**src/rtl/bus_pkg.sv**
```systemverilog
// Shared bus definitions: default packet width, packet type, default bus geometry
// and the occupancy-counter width helper used by the driver FIFOs.
package bus_pkg;

    localparam int DFLT_PCKG    = 32;
    localparam int DFLT_DEPTH   = 16;
    localparam int DFLT_BITS    = DFLT_PCKG;
    localparam int DFLT_DRIVERS = 4;

    typedef logic [DFLT_PCKG-1:0] pkt_t;

    // Width needed to hold an occupancy of 0..depth inclusive.
    function automatic int cnt_w(input int depth);
        return $clog2(depth + 1);
    endfunction

endpackage

```
**src/rtl/drvr_fifo_mem.sv**
```systemverilog
// DEPTH x PCKG storage array for the driver FIFO; no reset on the data.
// Latency: write lands at the clock edge, read is combinational from raddr.
// Backpressure: none, the caller decides when we is asserted.
module drvr_fifo_mem #(
    parameter int DEPTH = 16,
    parameter int PCKG  = 32,
    parameter int AW    = 4
) (
    input  logic            clk,
    input  logic            we,
    input  logic [AW-1:0]   waddr,
    input  logic [PCKG-1:0] wdata,
    input  logic [AW-1:0]   raddr,
    output logic [PCKG-1:0] rdata
);

    logic [PCKG-1:0] mem [DEPTH];

    always_ff @(posedge clk) begin
        if (we) begin
            mem[waddr] <= wdata;
        end
    end

    assign rdata = mem[raddr];

endmodule

```
**src/rtl/drvr_fifo.sv**
```systemverilog
// Per-driver FWFT transmit FIFO feeding the bus arbiter (DRVR_FIFO_OVWR_OLDEST_EN: overwrite oldest when full).
// Latency: a push is visible on D_pop/pndng one cycle later; pop advances the head at the edge.
// Backpressure: full is advisory; a push while full is dropped (or overwrites) and flags overflow.
module drvr_fifo
    import bus_pkg::*;
#(
    parameter int DEPTH = DFLT_DEPTH,
    parameter int PCKG  = DFLT_PCKG
) (
    input  logic                      clk,
    input  logic                      reset,
    input  logic                      push,
    input  logic [PCKG-1:0]           D_push,
    input  logic                      pop,
    output logic [PCKG-1:0]           D_pop,
    output logic                      pndng,
    output logic                      full,
    output logic [cnt_w(DEPTH)-1:0]   count,
    output logic                      overflow,
    output logic                      underflow,
    input  logic                      clr_flags
);

    localparam int AW = (DEPTH > 1) ? $clog2(DEPTH) : 1;
    localparam int CW = cnt_w(DEPTH);

    logic [AW-1:0]   wr_ptr;
    logic [AW-1:0]   rd_ptr;
    logic [PCKG-1:0] rdata;
    logic            do_push;
    logic            do_pop;
    logic            ovf_evt;
    logic            udf_evt;
    logic            ovwr;
    logic            wr_en;
    logic            rd_adv;
    logic [CW-1:0]   count_nxt;

    // Pointers wrap explicitly so DEPTH need not be a power of two.
    function automatic logic [AW-1:0] ptr_inc(input logic [AW-1:0] p);
        return (p == AW'(DEPTH - 1)) ? '0 : p + AW'(1);
    endfunction

    always_comb begin
        do_pop  = pop & pndng;
        ovf_evt = push & full & ~pop;
        udf_evt = pop & ~pndng;
        do_push = push & (~full | do_pop);
`ifdef DRVR_FIFO_OVWR_OLDEST_EN
        ovwr    = ovf_evt;
`else
        ovwr    = 1'b0;
`endif
        wr_en   = do_push | ovwr;
        rd_adv  = do_pop | ovwr;

        count_nxt = count;
        if (do_push && !do_pop) begin
            count_nxt = count + CW'(1);
        end else if (do_pop && !do_push) begin
            count_nxt = count - CW'(1);
        end
    end

    always_ff @(posedge clk or negedge reset) begin
        if (!reset) begin
            wr_ptr    <= '0;
            rd_ptr    <= '0;
            count     <= '0;
            pndng     <= 1'b0;
            full      <= 1'b0;
            overflow  <= 1'b0;
            underflow <= 1'b0;
        end else begin
            if (wr_en) begin
                wr_ptr <= ptr_inc(wr_ptr);
            end
            if (rd_adv) begin
                rd_ptr <= ptr_inc(rd_ptr);
            end
            count <= count_nxt;
            pndng <= (count_nxt != '0);
            full  <= (count_nxt == CW'(DEPTH));
            // A new event in the same cycle as clr_flags keeps the flag set.
            if (ovf_evt) begin
                overflow <= 1'b1;
            end else if (clr_flags) begin
                overflow <= 1'b0;
            end
            if (udf_evt) begin
                underflow <= 1'b1;
            end else if (clr_flags) begin
                underflow <= 1'b0;
            end
        end
    end

    drvr_fifo_mem #(
        .DEPTH (DEPTH),
        .PCKG  (PCKG),
        .AW    (AW)
    ) u_mem (
        .clk   (clk),
        .we    (wr_en),
        .waddr (wr_ptr),
        .wdata (D_push),
        .raddr (rd_ptr),
        .rdata (rdata)
    );

    assign D_pop = pndng ? rdata : '0;

endmodule

```
**config.mk**
```make
export PLATFORM = ihp-sg13g2
export DESIGN_NAME = drvr_fifo
export DESIGN_NICKNAME = d
export VERILOG_FILES = /design/src/rtl/bus_pkg.sv /design/src/rtl/drvr_fifo_mem.sv /design/src/rtl/drvr_fifo.sv
export SDC_FILE = /design/constraint.sdc
export NUM_CORES = 1
export LEC_CHECK = 0
export ABC_AREA = 1
export BUFFER_PORTS_ARGS = -buffer_cell sg13g2_buf_2
export CAP_MARGIN = 15
export CORE_MARGIN = 22
export CORE_UTILIZATION = 30
export CTS_CLUSTER_DIAMETER = 200
export DETAILED_ROUTE_END_ITERATION = 8
export PLACE_DENSITY = 0.48
export SLEW_MARGIN = 15
export SYNTH_ARGS = -nofsm -noshare
export SYNTH_HDL_FRONTEND = slang
export SYNTH_HIERARCHICAL = 1
export SYNTH_SLANG_ARGS = --single-unit
```
**constraint.sdc**
```tcl
create_clock -name clk -period 1.85 [get_ports clk]
set_clock_uncertainty 0.1 [all_clocks]
set_input_delay 0.37 -clock clk [delete_from_list [all_inputs] [get_ports clk]]
set_output_delay 0.37 -clock clk [all_outputs]
set_load 0.05 [all_outputs]
```
==> results of run 1 <==
-- what timing repair did --
action	4_1_cts	5_1_grt
endpoints found under the setup margin	32	32
resized for setup	313	92
endpoints found under the hold margin	1	11
hold buffers	1	8
setup buffers	14	10
pin swaps	69	75
-- cell usage after synthesis, drive strengths merged --
cell / number
nand2: 891
dfrbpq: 529
o21ai: 466
nand3: 341
buf: 258
inv: 244
nand2b: 190
nor2: 136
a21oi: 114
nand3b: 11
xnor2: 9
nor2b: 6
xor2: 5
nor3: 3
and3: 1
tiehi: 1
-- per-layer routing --
layer | track usage, % | part of all wire (%) | wire length, um
Metal2 | 16.2 | 52 | 58800
Metal3 | 12.1 | 47 | 52500
Metal4 | 0.00800 | 0.89 | 997
Metal5 | 0 | 0 | 0
-- kinds of logic after synthesis --
group	synth area share, %
buffers and inverters	13.8
DFF	50.8
xor gates and xnor gates	0.398
other	0.0142
and+or+nand+nor	24.7
AOI/OAI and AO/OA	10.3
-- tightest hold or removal path, stage by stage --
cell and delay (ns):
buf_2 0.06, nand2_1 0.04, o21ai_1 0.04
-- worst min path at each step --
stage	startpoint	to	slack (ns)	depth (start not counted)
after floorplan	rd_ptr[3]$_DFFE_PN0P_	rd_ptr[3]$_DFFE_PN0P_	0.16	1
after global placement	u_mem/mem[1][21]$_DFFE_PP_	u_mem/mem[1][21]$_DFFE_PP_	0.17	2
after detailed placement	u_mem/mem[3][31]$_DFFE_PP_	u_mem/mem[3][31]$_DFFE_PP_	0.18	2
after CTS	D_push[7]	u_mem/mem[9][7]$_DFFE_PP_	0.002	3
after global routing	D_push[30]	u_mem/mem[5][30]$_DFFE_PP_	0.0008	3
final	D_push[2]	u_mem/mem[5][2]$_DFFE_PP_	0.10	3
-- per-stage QoR --
step                      cells  cell area, um2  setup slack [ns]  util [%]
after detailed placement   3998           56000           -0.0557      33.3
after CTS                  4110           62700            -0.279      37.2
after global placement     3998           56000           -0.0670      33.3
after floorplan            3716           54800             0.290         -
final                      4126           63600            -0.172      37.8
after global routing       4126           63600            -0.364      37.8
-- state kept, by name, indices dropped and copies added, names as in the netlist --
register / count
full: 1
u_mem/mem: 512
count: 5
pndng: 1
underflow: 1
rd_ptr: 4
overflow: 1
wr_ptr: 4
-- area by class of cell --
class                   instances  area, um2
inverters                     244       1430
clock inverters                 1       5.44
flip-flops and latches        529      25900
fillers                     10700     105000
repair buffers                569       9660
tie cells                     512       3720
clock buffers                  98       4450
multi-input cells            2173      18400
-- power by group --
| group | total (W) | internal, W | switching, W |
|---|---|---|---|
| Combinational | 0.0220 | 0.0106 | 0.0114 |
| Clock | 0.0115 | 0.00769 | 0.00381 |
| Sequential | 0.0245 | 0.0228 | 0.00174 |
==> impl_metrics.py, run 1 <==
metrics = {
    "critical_path": {
        "ff2ff_setup_slack_ns": 0.31,
        "crit_end": "D_pop[5]",
        "cp_top_family": "simple AND/OR/NAND/NOR gates",
        "crit_path_frequent_cell": "nand2_1",
        "cp_data_required_time_ns": 1.38,
        "path_cells": "buf_8, buf_16, buf_16, nor2_1, nor2_1, nand2_1, nand3_1, nand3_1, nand2_1, nand2_1, inv_1, buf_8",
        "r2r_start": "pndng$_DFF_PN0_",
        "path_buf_inv": 5,
        "endpoint_kind": "primary output",
        "start_kind": "flop",
        "critical_path.max_fanout": 8,
        "crit_slowest_cell": "dfrbpq_2",
        "regToRegEndpoint": "u_mem/mem[3][30]$_DFFE_PP_",
        "cp.arrival_ns": 1.55,
        "r2r_cells": 8,
        "worstSetupPathType": "flop to primary output",
        "crit_start": "rd_ptr[2]$_DFFE_PN0P_",
        "cp_slowest_stage_delay_ns": 0.27,
        "crit_cells": 12,
    },
    "global_route": {
        "grt.total_usage_pct": 6.99,
        "antenna_found_initial": 0,
        "grt_max_degree": 17,
        "grt_pass1_wl_um": 168000,
        "first_global_vias": 22800,
        "grt.overflow.total": 0,
    },
    "route": {
        "vias": 22200,
        "first_iter_violations": 879,
        "ant_nets": 0,
        "drc": 0,
        "first_pass_iters": 4,
        "vias_per_cell": 5.38,
        "routed_wl_um": 112000,
        "wire_per_inst_um": 27.2,
    },
    "place": {
        "place.gp.congestion": 0.482,
        "hpwl_um": 83700,
        "numPortBuffers": 77,
    },
    "finish": {
        "most-common-layout-cells": "nand2_1, dfrbpq_1, tiehi",
        "fin_nets": 4150,
        "layout_commonest_cell": "nand2_1",
        "n_antenna_cell": 0,
        "syn_to_final_growth_pct": 24.6,
        "drive_gt1_share_pct": 16.3,
    },
    "synthesis": {
        "yosysWarnings": 4,
        "ys_types": 26,
        "ys_seq_area_share_pct": 50.8,
        "synth_top_cell_area_share_pct": 50.8,
        "yosys-top-cells-area": "dfrbpq_1, nand2_1, o21ai_1",
        "avgSynthCellArea_um2": 15.9,
        "synth_area_leader_cell": "dfrbpq_1",
        "synth-seq-cells": 529,
        "synth.cell_area_um2": 51000,
        "syn-instance-count": 3205,
    },
    "sta": {
        "min_period_ns": 2.02,
        "rsz0062_at_grt": "yes",
        "worst_pin_slew_ns": 0.357,
        "max_freq_mhz": 495,
        "slew_violations": 0,
        "hold_violations": 0,
        "slew_headroom_pct": 85.7,
        "min_period_over_period_pct": 109,
        "drv_fanout": 1,
        "finalSetupViolCount": 32,
        "setup_slack_ns": -0.172,
        "holdWs_ns": 0.103,
        "tns_ns": -3.75,
    },
    "clock_network": {
        "numCtsBuffers": 84,
        "max-clock-path-buffers": 3,
        "htree_levels": 4,
        "clkTransAtPathRegs_ns": 0.02,
        "clock_sinks": 529,
        "clock_latency_ns": 0.34,
        "cts-root-buf": "buf_16",
        "cts_tree": "built",
    },
    "die": {
        "fp.dieH_um": 457,
        "io_pins": 78,
        "coreArea_um2": 168000,
        "tap_cells": 0,
        "die_width_um": 457,
        "start_util_pct": 30.3,
        "rows": 108,
        "die-area_um2": 208000,
    },
    "power_and_ir_drop": {
        "ir_worst_vdd_mv": 35.9,
        "p_total_w": 0.0580,
        "power_density_nw_per_um2": 912,
        "p_leak_nw": 6980,
    },
    "outcome": {
        "failed_checks": "max-fanout violations, negative setup slack",
        "status": "finished with violations",
    },
    "job": {
        "maxCapViolCount": 0,
    },
    "min_path": {
        "worstHoldPathType": "input pin to flop",
    },
}
Note: power is estimated with default switching activity, not from simulation.
==> run 2: changes to the inputs <==
--- a/config.mk
+++ b/config.mk
@@ -11,6 +11,7 @@
 export CORE_MARGIN = 22
 export CORE_UTILIZATION = 30
 export CTS_CLUSTER_DIAMETER = 200
+export CTS_CLUSTER_SIZE = 4
 export DETAILED_ROUTE_END_ITERATION = 8
 export PLACE_DENSITY = 0.48
 export SLEW_MARGIN = 15
==> constraint.sdc (replaced) <==
create_clock -name clk -period 2.2 [get_ports clk]
set_clock_uncertainty 0.1 [all_clocks]
set_input_delay 0.44 -clock clk [delete_from_list [all_inputs] [get_ports clk]]
set_output_delay 0.44 -clock clk [all_outputs]
set_load 0.05 [all_outputs]
==> run 2 against run 1 <==
Net effect:
- the flow finishes with violations (max-fanout violations)
- largest cell class unchanged
- combinational power shrank 20%
- flip-flop and latch count did not move
- cell count grew 1.2%
- largest power group unchanged
- register-to-register slack gained 0.28 ns
- sequential share of layout area is 1.1 points lower
- global-route usage about the same
- via count increased by 1.8%
- critical path depth rose by 1
- sequential power decreased by 16%
- highest routed layer unchanged
- first-iteration DRC count shrank 0.23%
- worst hold slack gained 0.010 ns
==> impl_metrics.py, run 2 (same netlist as run 1, synthesis figures left out) <==
metrics = {
    "clock_network": {
        "clock_sinks": 529,
        "htree_levels": 5,
        "numCtsBuffers": 182,
        "clkTransAtPathRegs_ns": 0.02,
        "max-clock-path-buffers": 4,
        "cts-root-buf": "buf_16",
        "clock_latency_ns": 0.40,
        "cts_tree": "built",
    },
    "power_and_ir_drop": {
        "p_total_w": 0.0547,
        "p_leak_nw": 6920,
        "power_density_nw_per_um2": 838,
        "ir_worst_vdd_mv": 26.6,
    },
    "global_route": {
        "grt_pass1_wl_um": 167000,
        "first_global_vias": 23300,
        "grt.total_usage_pct": 6.94,
        "antenna_found_initial": 0,
        "grt_max_degree": 17,
        "grt.overflow.total": 0,
    },
    "outcome": {
        "status": "finished with violations",
        "failed_checks": "max-fanout violations",
    },
    "die": {
        "io_pins": 78,
        "die-area_um2": 208000,
        "tap_cells": 0,
        "die_width_um": 457,
        "coreArea_um2": 168000,
        "start_util_pct": 30.3,
        "rows": 108,
        "fp.dieH_um": 457,
    },
    "critical_path": {
        "cp_data_required_time_ns": 1.66,
        "worstSetupPathType": "flop to primary output",
        "start_kind": "flop",
        "cp.arrival_ns": 1.62,
        "endpoint_kind": "primary output",
        "critical_path.max_fanout": 8,
    },
    "finish": {
        "largest_reg_flops": 512,
        "fin_nets": 4208,
        "multiInputGateArea_um2": 18400,
        "most-common-layout-cells": "nand2_1, dfrbpq_1, tiehi",
        "fillers": 10600,
        "regArea_um2": 25900,
        "reg_top3": "u_mem/mem x512, count x5",
        "layout_commonest_cell": "nand2_1",
        "drive_gt1_share_pct": 16.7,
        "n_antenna_cell": 0,
        "top_register": "u_mem/mem",
        "layoutNonFillerInstCount": 4176,
        "syn_to_final_growth_pct": 27.9,
    },
    "place": {
        "numPortBuffers": 77,
        "dp_slack_ns": 0.102,
        "hpwl_um": 82000,
        "place.gp.congestion": 0.482,
        "dp_cells": 3960,
    },
    "sta": {
        "slew_headroom_pct": 85.0,
        "min_period_over_period_pct": 98.0,
        "max_freq_mhz": 464,
        "setup_slack_ns": 0.0431,
        "worst_pin_slew_ns": 0.376,
        "finalSetupViolCount": 0,
        "min_period_ns": 2.16,
        "drv_fanout": 1,
        "slew_violations": 0,
        "rsz0062_at_grt": "yes",
        "hold_violations": 0,
    },
    "job": {
        "maxCapViolCount": 0,
    },
    "route": {
        "first_iter_violations": 877,
        "wire_per_inst_um": 26.9,
        "drc": 0,
        "vias_per_cell": 5.41,
        "routed_wl_um": 112000,
        "first_pass_iters": 5,
        "vias": 22600,
        "ant_nets": 0,
    },
    "min_path": {
        "worstHoldPathType": "input pin to flop",
    },
}
[run 2: changes by cell type in the layout (fill, tap and decap cells not counted), sizes merged]
| cell | delta |
|---|---|
| inv | +1 |
| buf | +48 |
| dlygate4sd3 | +1 |
[run 2: worst paths after layout]
check                                            from                     endpoint  slack [ns]  cells after the start
max reg2reg                           pndng$_DFF_PN0_  u_mem/mem[10][10]$_DFFE_PP_        0.59                      9
min reg2reg                u_mem/mem[4][24]$_DFFE_PP_   u_mem/mem[4][24]$_DFFE_PP_        0.18                      2
min in group asynchronous                       reset         overflow$_DFFE_PN0P_        0.15                      1
min                                        D_push[12]   u_mem/mem[5][12]$_DFFE_PP_        0.11                      3
max in group asynchronous                       reset        wr_ptr[3]$_DFFE_PN0P_        1.40                      2
max                             rd_ptr[2]$_DFFE_PN0P_                     D_pop[6]        0.04                     13
[run 2: area by class of cell]
cell class	count	share of cell area (%)
clock buffers	187	13.0
clock inverters	2	0.0194
inverters	244	2.17
multi-input cells	2173	28.2
flip-flops and latches	529	39.7
tie cells	512	5.69
repair buffers	529	11.2
[run 2: per-stage QoR]
stage | TNS, ns | utilization (%) | instance area (um2) | hold slack, ns
CTS | -0.214 | 38.2 | 64300 | 0.00258
finish | 0 | 38.8 | 65300 | 0.114
global placement | 0 | 32.0 | 53800 | 0.175
detailed placement | 0 | 32.0 | 53800 | 0.179
floorplan | 0 | - | 54800 | 0.159
global route | -3.59 | 38.8 | 65300 | 0.0000465
[run 2: power breakdown]
part	total, W	switching, W	internal [W]
registers	0.0206	0.00143	0.0192
clock network	0.0167	0.00433	0.0123
logic	0.0175	0.00945	0.00801
[run 2: worst max-delay path, stage by stage, from the launching register on]
cell and delay (ns):
dfrbpq_2 0.24, buf_16 0.11, buf_16 0.08, buf_16 0.08
buf_16 0.08, buf_8 0.07, o21ai_1 0.08, nand2_1 0.07
nand3_1 0.04, nand3_1 0.07, nand2_1 0.07, nand2_1 0.07
inv_2 0.05, buf_8 0.09
[run 2: layer usage]
metal,global-route usage (%),wire length [um]
Metal5,0,0
Metal4,0,1600
Metal3,12.1,52000
Metal2,16.0,58500
[run 2: what timing repair did]
action,4_1_cts,5_1_grt
pin swaps,55,71
endpoints found under the hold margin,4,6
gates cloned,0,0
hold buffers,4,6
gates resized for setup,335,116
setup buffers,3,14
endpoints found under the setup margin,32,32
==> run 3: changes to the inputs <==
--- a/config.mk
+++ b/config.mk
@@ -10,6 +10,7 @@
 export CAP_MARGIN = 15
 export CORE_MARGIN = 22
 export CORE_UTILIZATION = 30
+export CTS_BUF_LIST = sg13g2_buf_4 sg13g2_buf_8
 export CTS_CLUSTER_DIAMETER = 200
 export CTS_CLUSTER_SIZE = 4
 export DETAILED_ROUTE_END_ITERATION = 8
==> run 3 against run 2 <==
Net effect:
- the run still ends with max-fanout violations unresolved
- worst setup slack worse by 0.033 ns
- power down 12%
- die area unchanged
- cell area down 5.1%
- maximum frequency down 1.5%
- sequential power about the same
- worst hold slack worse by 0.021 ns
- combinational power up 3%
- core utilization down 2.0 points
- count of clock-buffer cells in the layout unchanged
==> impl_metrics.py, run 3 (same netlist as run 1, synthesis figures left out) <==
metrics = {
    "sta": {
        "tns_ns": 0,
        "hold_violations": 0,
        "setup_slack_ns": 0.0105,
        "finalSetupViolCount": 0,
        "min_period_ns": 2.19,
        "drv_fanout": 1,
        "max_freq_mhz": 457,
        "slew_headroom_pct": 84.1,
        "slew_violations": 0,
        "rsz0062_at_grt": "yes",
        "worst_pin_slew_ns": 0.400,
        "min_period_over_period_pct": 99.5,
    },
    "min_path": {
        "hold_start": "D_push[11]",
        "worstHoldPathType": "input pin to flop",
        "hold_path_depth": 3,
        "min_to": "u_mem/mem[5][11]$_DFFE_PP_",
    },
    "place": {
        "place.gp.congestion": 0.482,
        "hpwl_um": 82000,
        "numPortBuffers": 77,
        "dp_cells": 3960,
        "dp_slack_ns": 0.102,
        "postPlaceCellArea_um2": 53800,
    },
    "critical_path": {
        "start_kind": "flop",
        "r2r_cells": 9,
        "crit_slowest_cell": "dfrbpq_2",
        "crit_path_frequent_cell": "buf_16",
        "ff2ff_setup_slack_ns": 0.59,
        "cp_data_required_time_ns": 1.66,
        "regToRegEndpoint": "u_mem/mem[10][10]$_DFFE_PP_",
        "critical_path.max_fanout": 8,
        "path_cells": "buf_16, buf_16, buf_16, buf_16, buf_8, o21ai_1, nand2_1, nand3_1, nand3_1, nand2_1, nand2_1, inv_2, buf_8",
        "crit_start": "rd_ptr[2]$_DFFE_PN0P_",
        "cp_slowest_stage_delay_ns": 0.24,
        "r2r_start": "pndng$_DFF_PN0_",
        "worstSetupPathType": "flop to primary output",
        "endpoint_kind": "primary output",
        "cp.arrival_ns": 1.65,
    },
    "die": {
        "die_width_um": 457,
        "die-area_um2": 208000,
        "start_util_pct": 30.3,
        "tap_cells": 0,
        "fp.dieH_um": 457,
        "coreArea_um2": 168000,
        "io_pins": 78,
        "rows": 108,
    },
    "power_and_ir_drop": {
        "power_density_nw_per_um2": 776,
        "seq_power_share_pct": 42.8,
        "comb_power_share_pct": 37.5,
        "p_clk_share_pct": 19.7,
        "ir_worst_vdd_mv": 27.7,
        "p_leak_nw": 7010,
        "p_sw_w": 0.0142,
        "p_int_w": 0.0339,
        "switching_share_pct": 29.6,
    },
    "global_route": {
        "antenna_found_initial": 0,
        "grtUsagemetal2_pct": 15.8,
        "grt.overflow.total": 0,
        "grt_max_degree": 17,
        "grt_pass1_wl_um": 167000,
        "busiest_layer": "Metal2",
        "metal4_usage_pct": 0,
        "first_global_vias": 23300,
        "grt.total_usage_pct": 6.90,
        "grtUsagemetal3_pct": 12.1,
    },
    "route": {
        "wire_per_inst_um": 26.7,
        "drc": 0,
        "vias": 22500,
        "wl_metal2_um": 58700,
        "routed-wl-metal4_um": 1130,
        "routed_wl_um": 112000,
        "vias_per_cell": 5.38,
        "first_iter_violations": 817,
        "ant_nets": 0,
        "wl_metal3_um": 52000,
        "first_pass_iters": 4,
    },
    "finish": {
        "drive_gt1_share_pct": 17.2,
        "reg_top3": "u_mem/mem x512, count x5",
        "fillers": 10900,
        "layoutNonFillerInstCount": 4191,
        "n_antenna_cell": 0,
        "most-common-layout-cells": "nand2_1, dfrbpq_1, tiehi",
        "final_area_um2": 62000,
        "layout_commonest_cell": "nand2_1",
        "syn_to_final_growth_pct": 21.5,
        "top_register": "u_mem/mem",
        "fin_nets": 4223,
        "largest_reg_flops": 512,
    },
    "clock_network": {
        "clkTransAtPathRegs_ns": 0.03,
        "numCtsBuffers": 182,
        "cts_tree": "built",
        "cts-root-buf": "buf_8",
        "max-clock-path-buffers": 4,
        "htree_levels": 5,
        "clock_sinks": 529,
        "clock_latency_ns": 0.44,
    },
    "job": {
        "maxCapViolCount": 0,
    },
    "outcome": {
        "failed_checks": "max-fanout violations",
        "status": "finished with violations",
    },
}
==> run 3: cell types whose count changed in the layout (fill, tap and decap cells not counted), moves of 3 or more <==
cell	before	now
buf_4	72	69
a21oi_2	7	12
buf_16	215	43
nor2_1	121	116
a21oi_1	107	102
buf_8	94	280
buf_1	166	163
nor2_2	15	20
dlygate4sd3_1	10	19
==> run 3: how the worst max path moves through the flow <==
stage                     slack (ns)         to  depth (start not counted)
after floorplan                 0.64  D_pop[10]                         10
after global placement          0.13  D_pop[28]                         13
after detailed placement        0.10  D_pop[28]                         13
after CTS                      -0.07   D_pop[4]                         13
after global routing           -0.17   D_pop[5]                         12
final                           0.01   D_pop[6]                         13
==> run 3: layer usage <==
layer / up-vias / part of all wire, %
Metal2: 10200 / 53
Metal5: - / 0
Metal3: 187 / 46
Metal1: 12200 / -
Metal4: 0 / 1.0
==> run 3: timing repair <==
item / in CTS / in global routing
gates resized for setup: 378 / 130
hold buffers: 6 / 13
hold endpoints to repair: 7 / 15
endpoints found under the setup margin: 32 / 32
pin swaps: 73 / 84
setup buffers: 12 / 13
==> run 3: cell type report <==
type | count | area [um2] | area share (%)
Clock inverter | 2 | 12.7 | 0.0205
Inverter | 244 | 1420 | 2.29
Timing Repair Buffer | 544 | 8060 | 13.0
Sequential cell | 529 | 25900 | 41.8
Multi-Input combinational cell | 2173 | 18500 | 29.8
Clock buffer | 187 | 4410 | 7.11
Tie cell | 512 | 3720 | 5.99
==> run 3: metrics by stage <==
step / total power [W] / util [%] / hold slack (ns)
final: 0.0481 / 36.8 / 0.0926
after global routing: 0.0509 / 36.8 / 0.00195
after floorplan: 0.0312 / - / 0.159
after global placement: 0.0346 / 32.0 / 0.175
after CTS: 0.0473 / 36.0 / 0.000479
after detailed placement: 0.0347 / 32.0 / 0.179
==> run 3: critical path: cells and delay by family (launching register included) <==
family | cells | cell delay, ns
compound gates | 1 | 0.08
simple gates | 5 | 0.32
buf+inv | 7 | 0.56
flops | 1 | 0.24
==> run 3: power groups by stage <==
stage | Sequential [W] | Clock, W | Combinational [W]
detailed placement | 0.0207 | 0 | 0.0140
global placement | 0.0207 | 0 | 0.0140
global route | 0.0209 | 0.0101 | 0.0199
CTS | 0.0206 | 0.00959 | 0.0171
floorplan | 0.0203 | 0 | 0.0110
finish | 0.0206 | 0.00948 | 0.0180
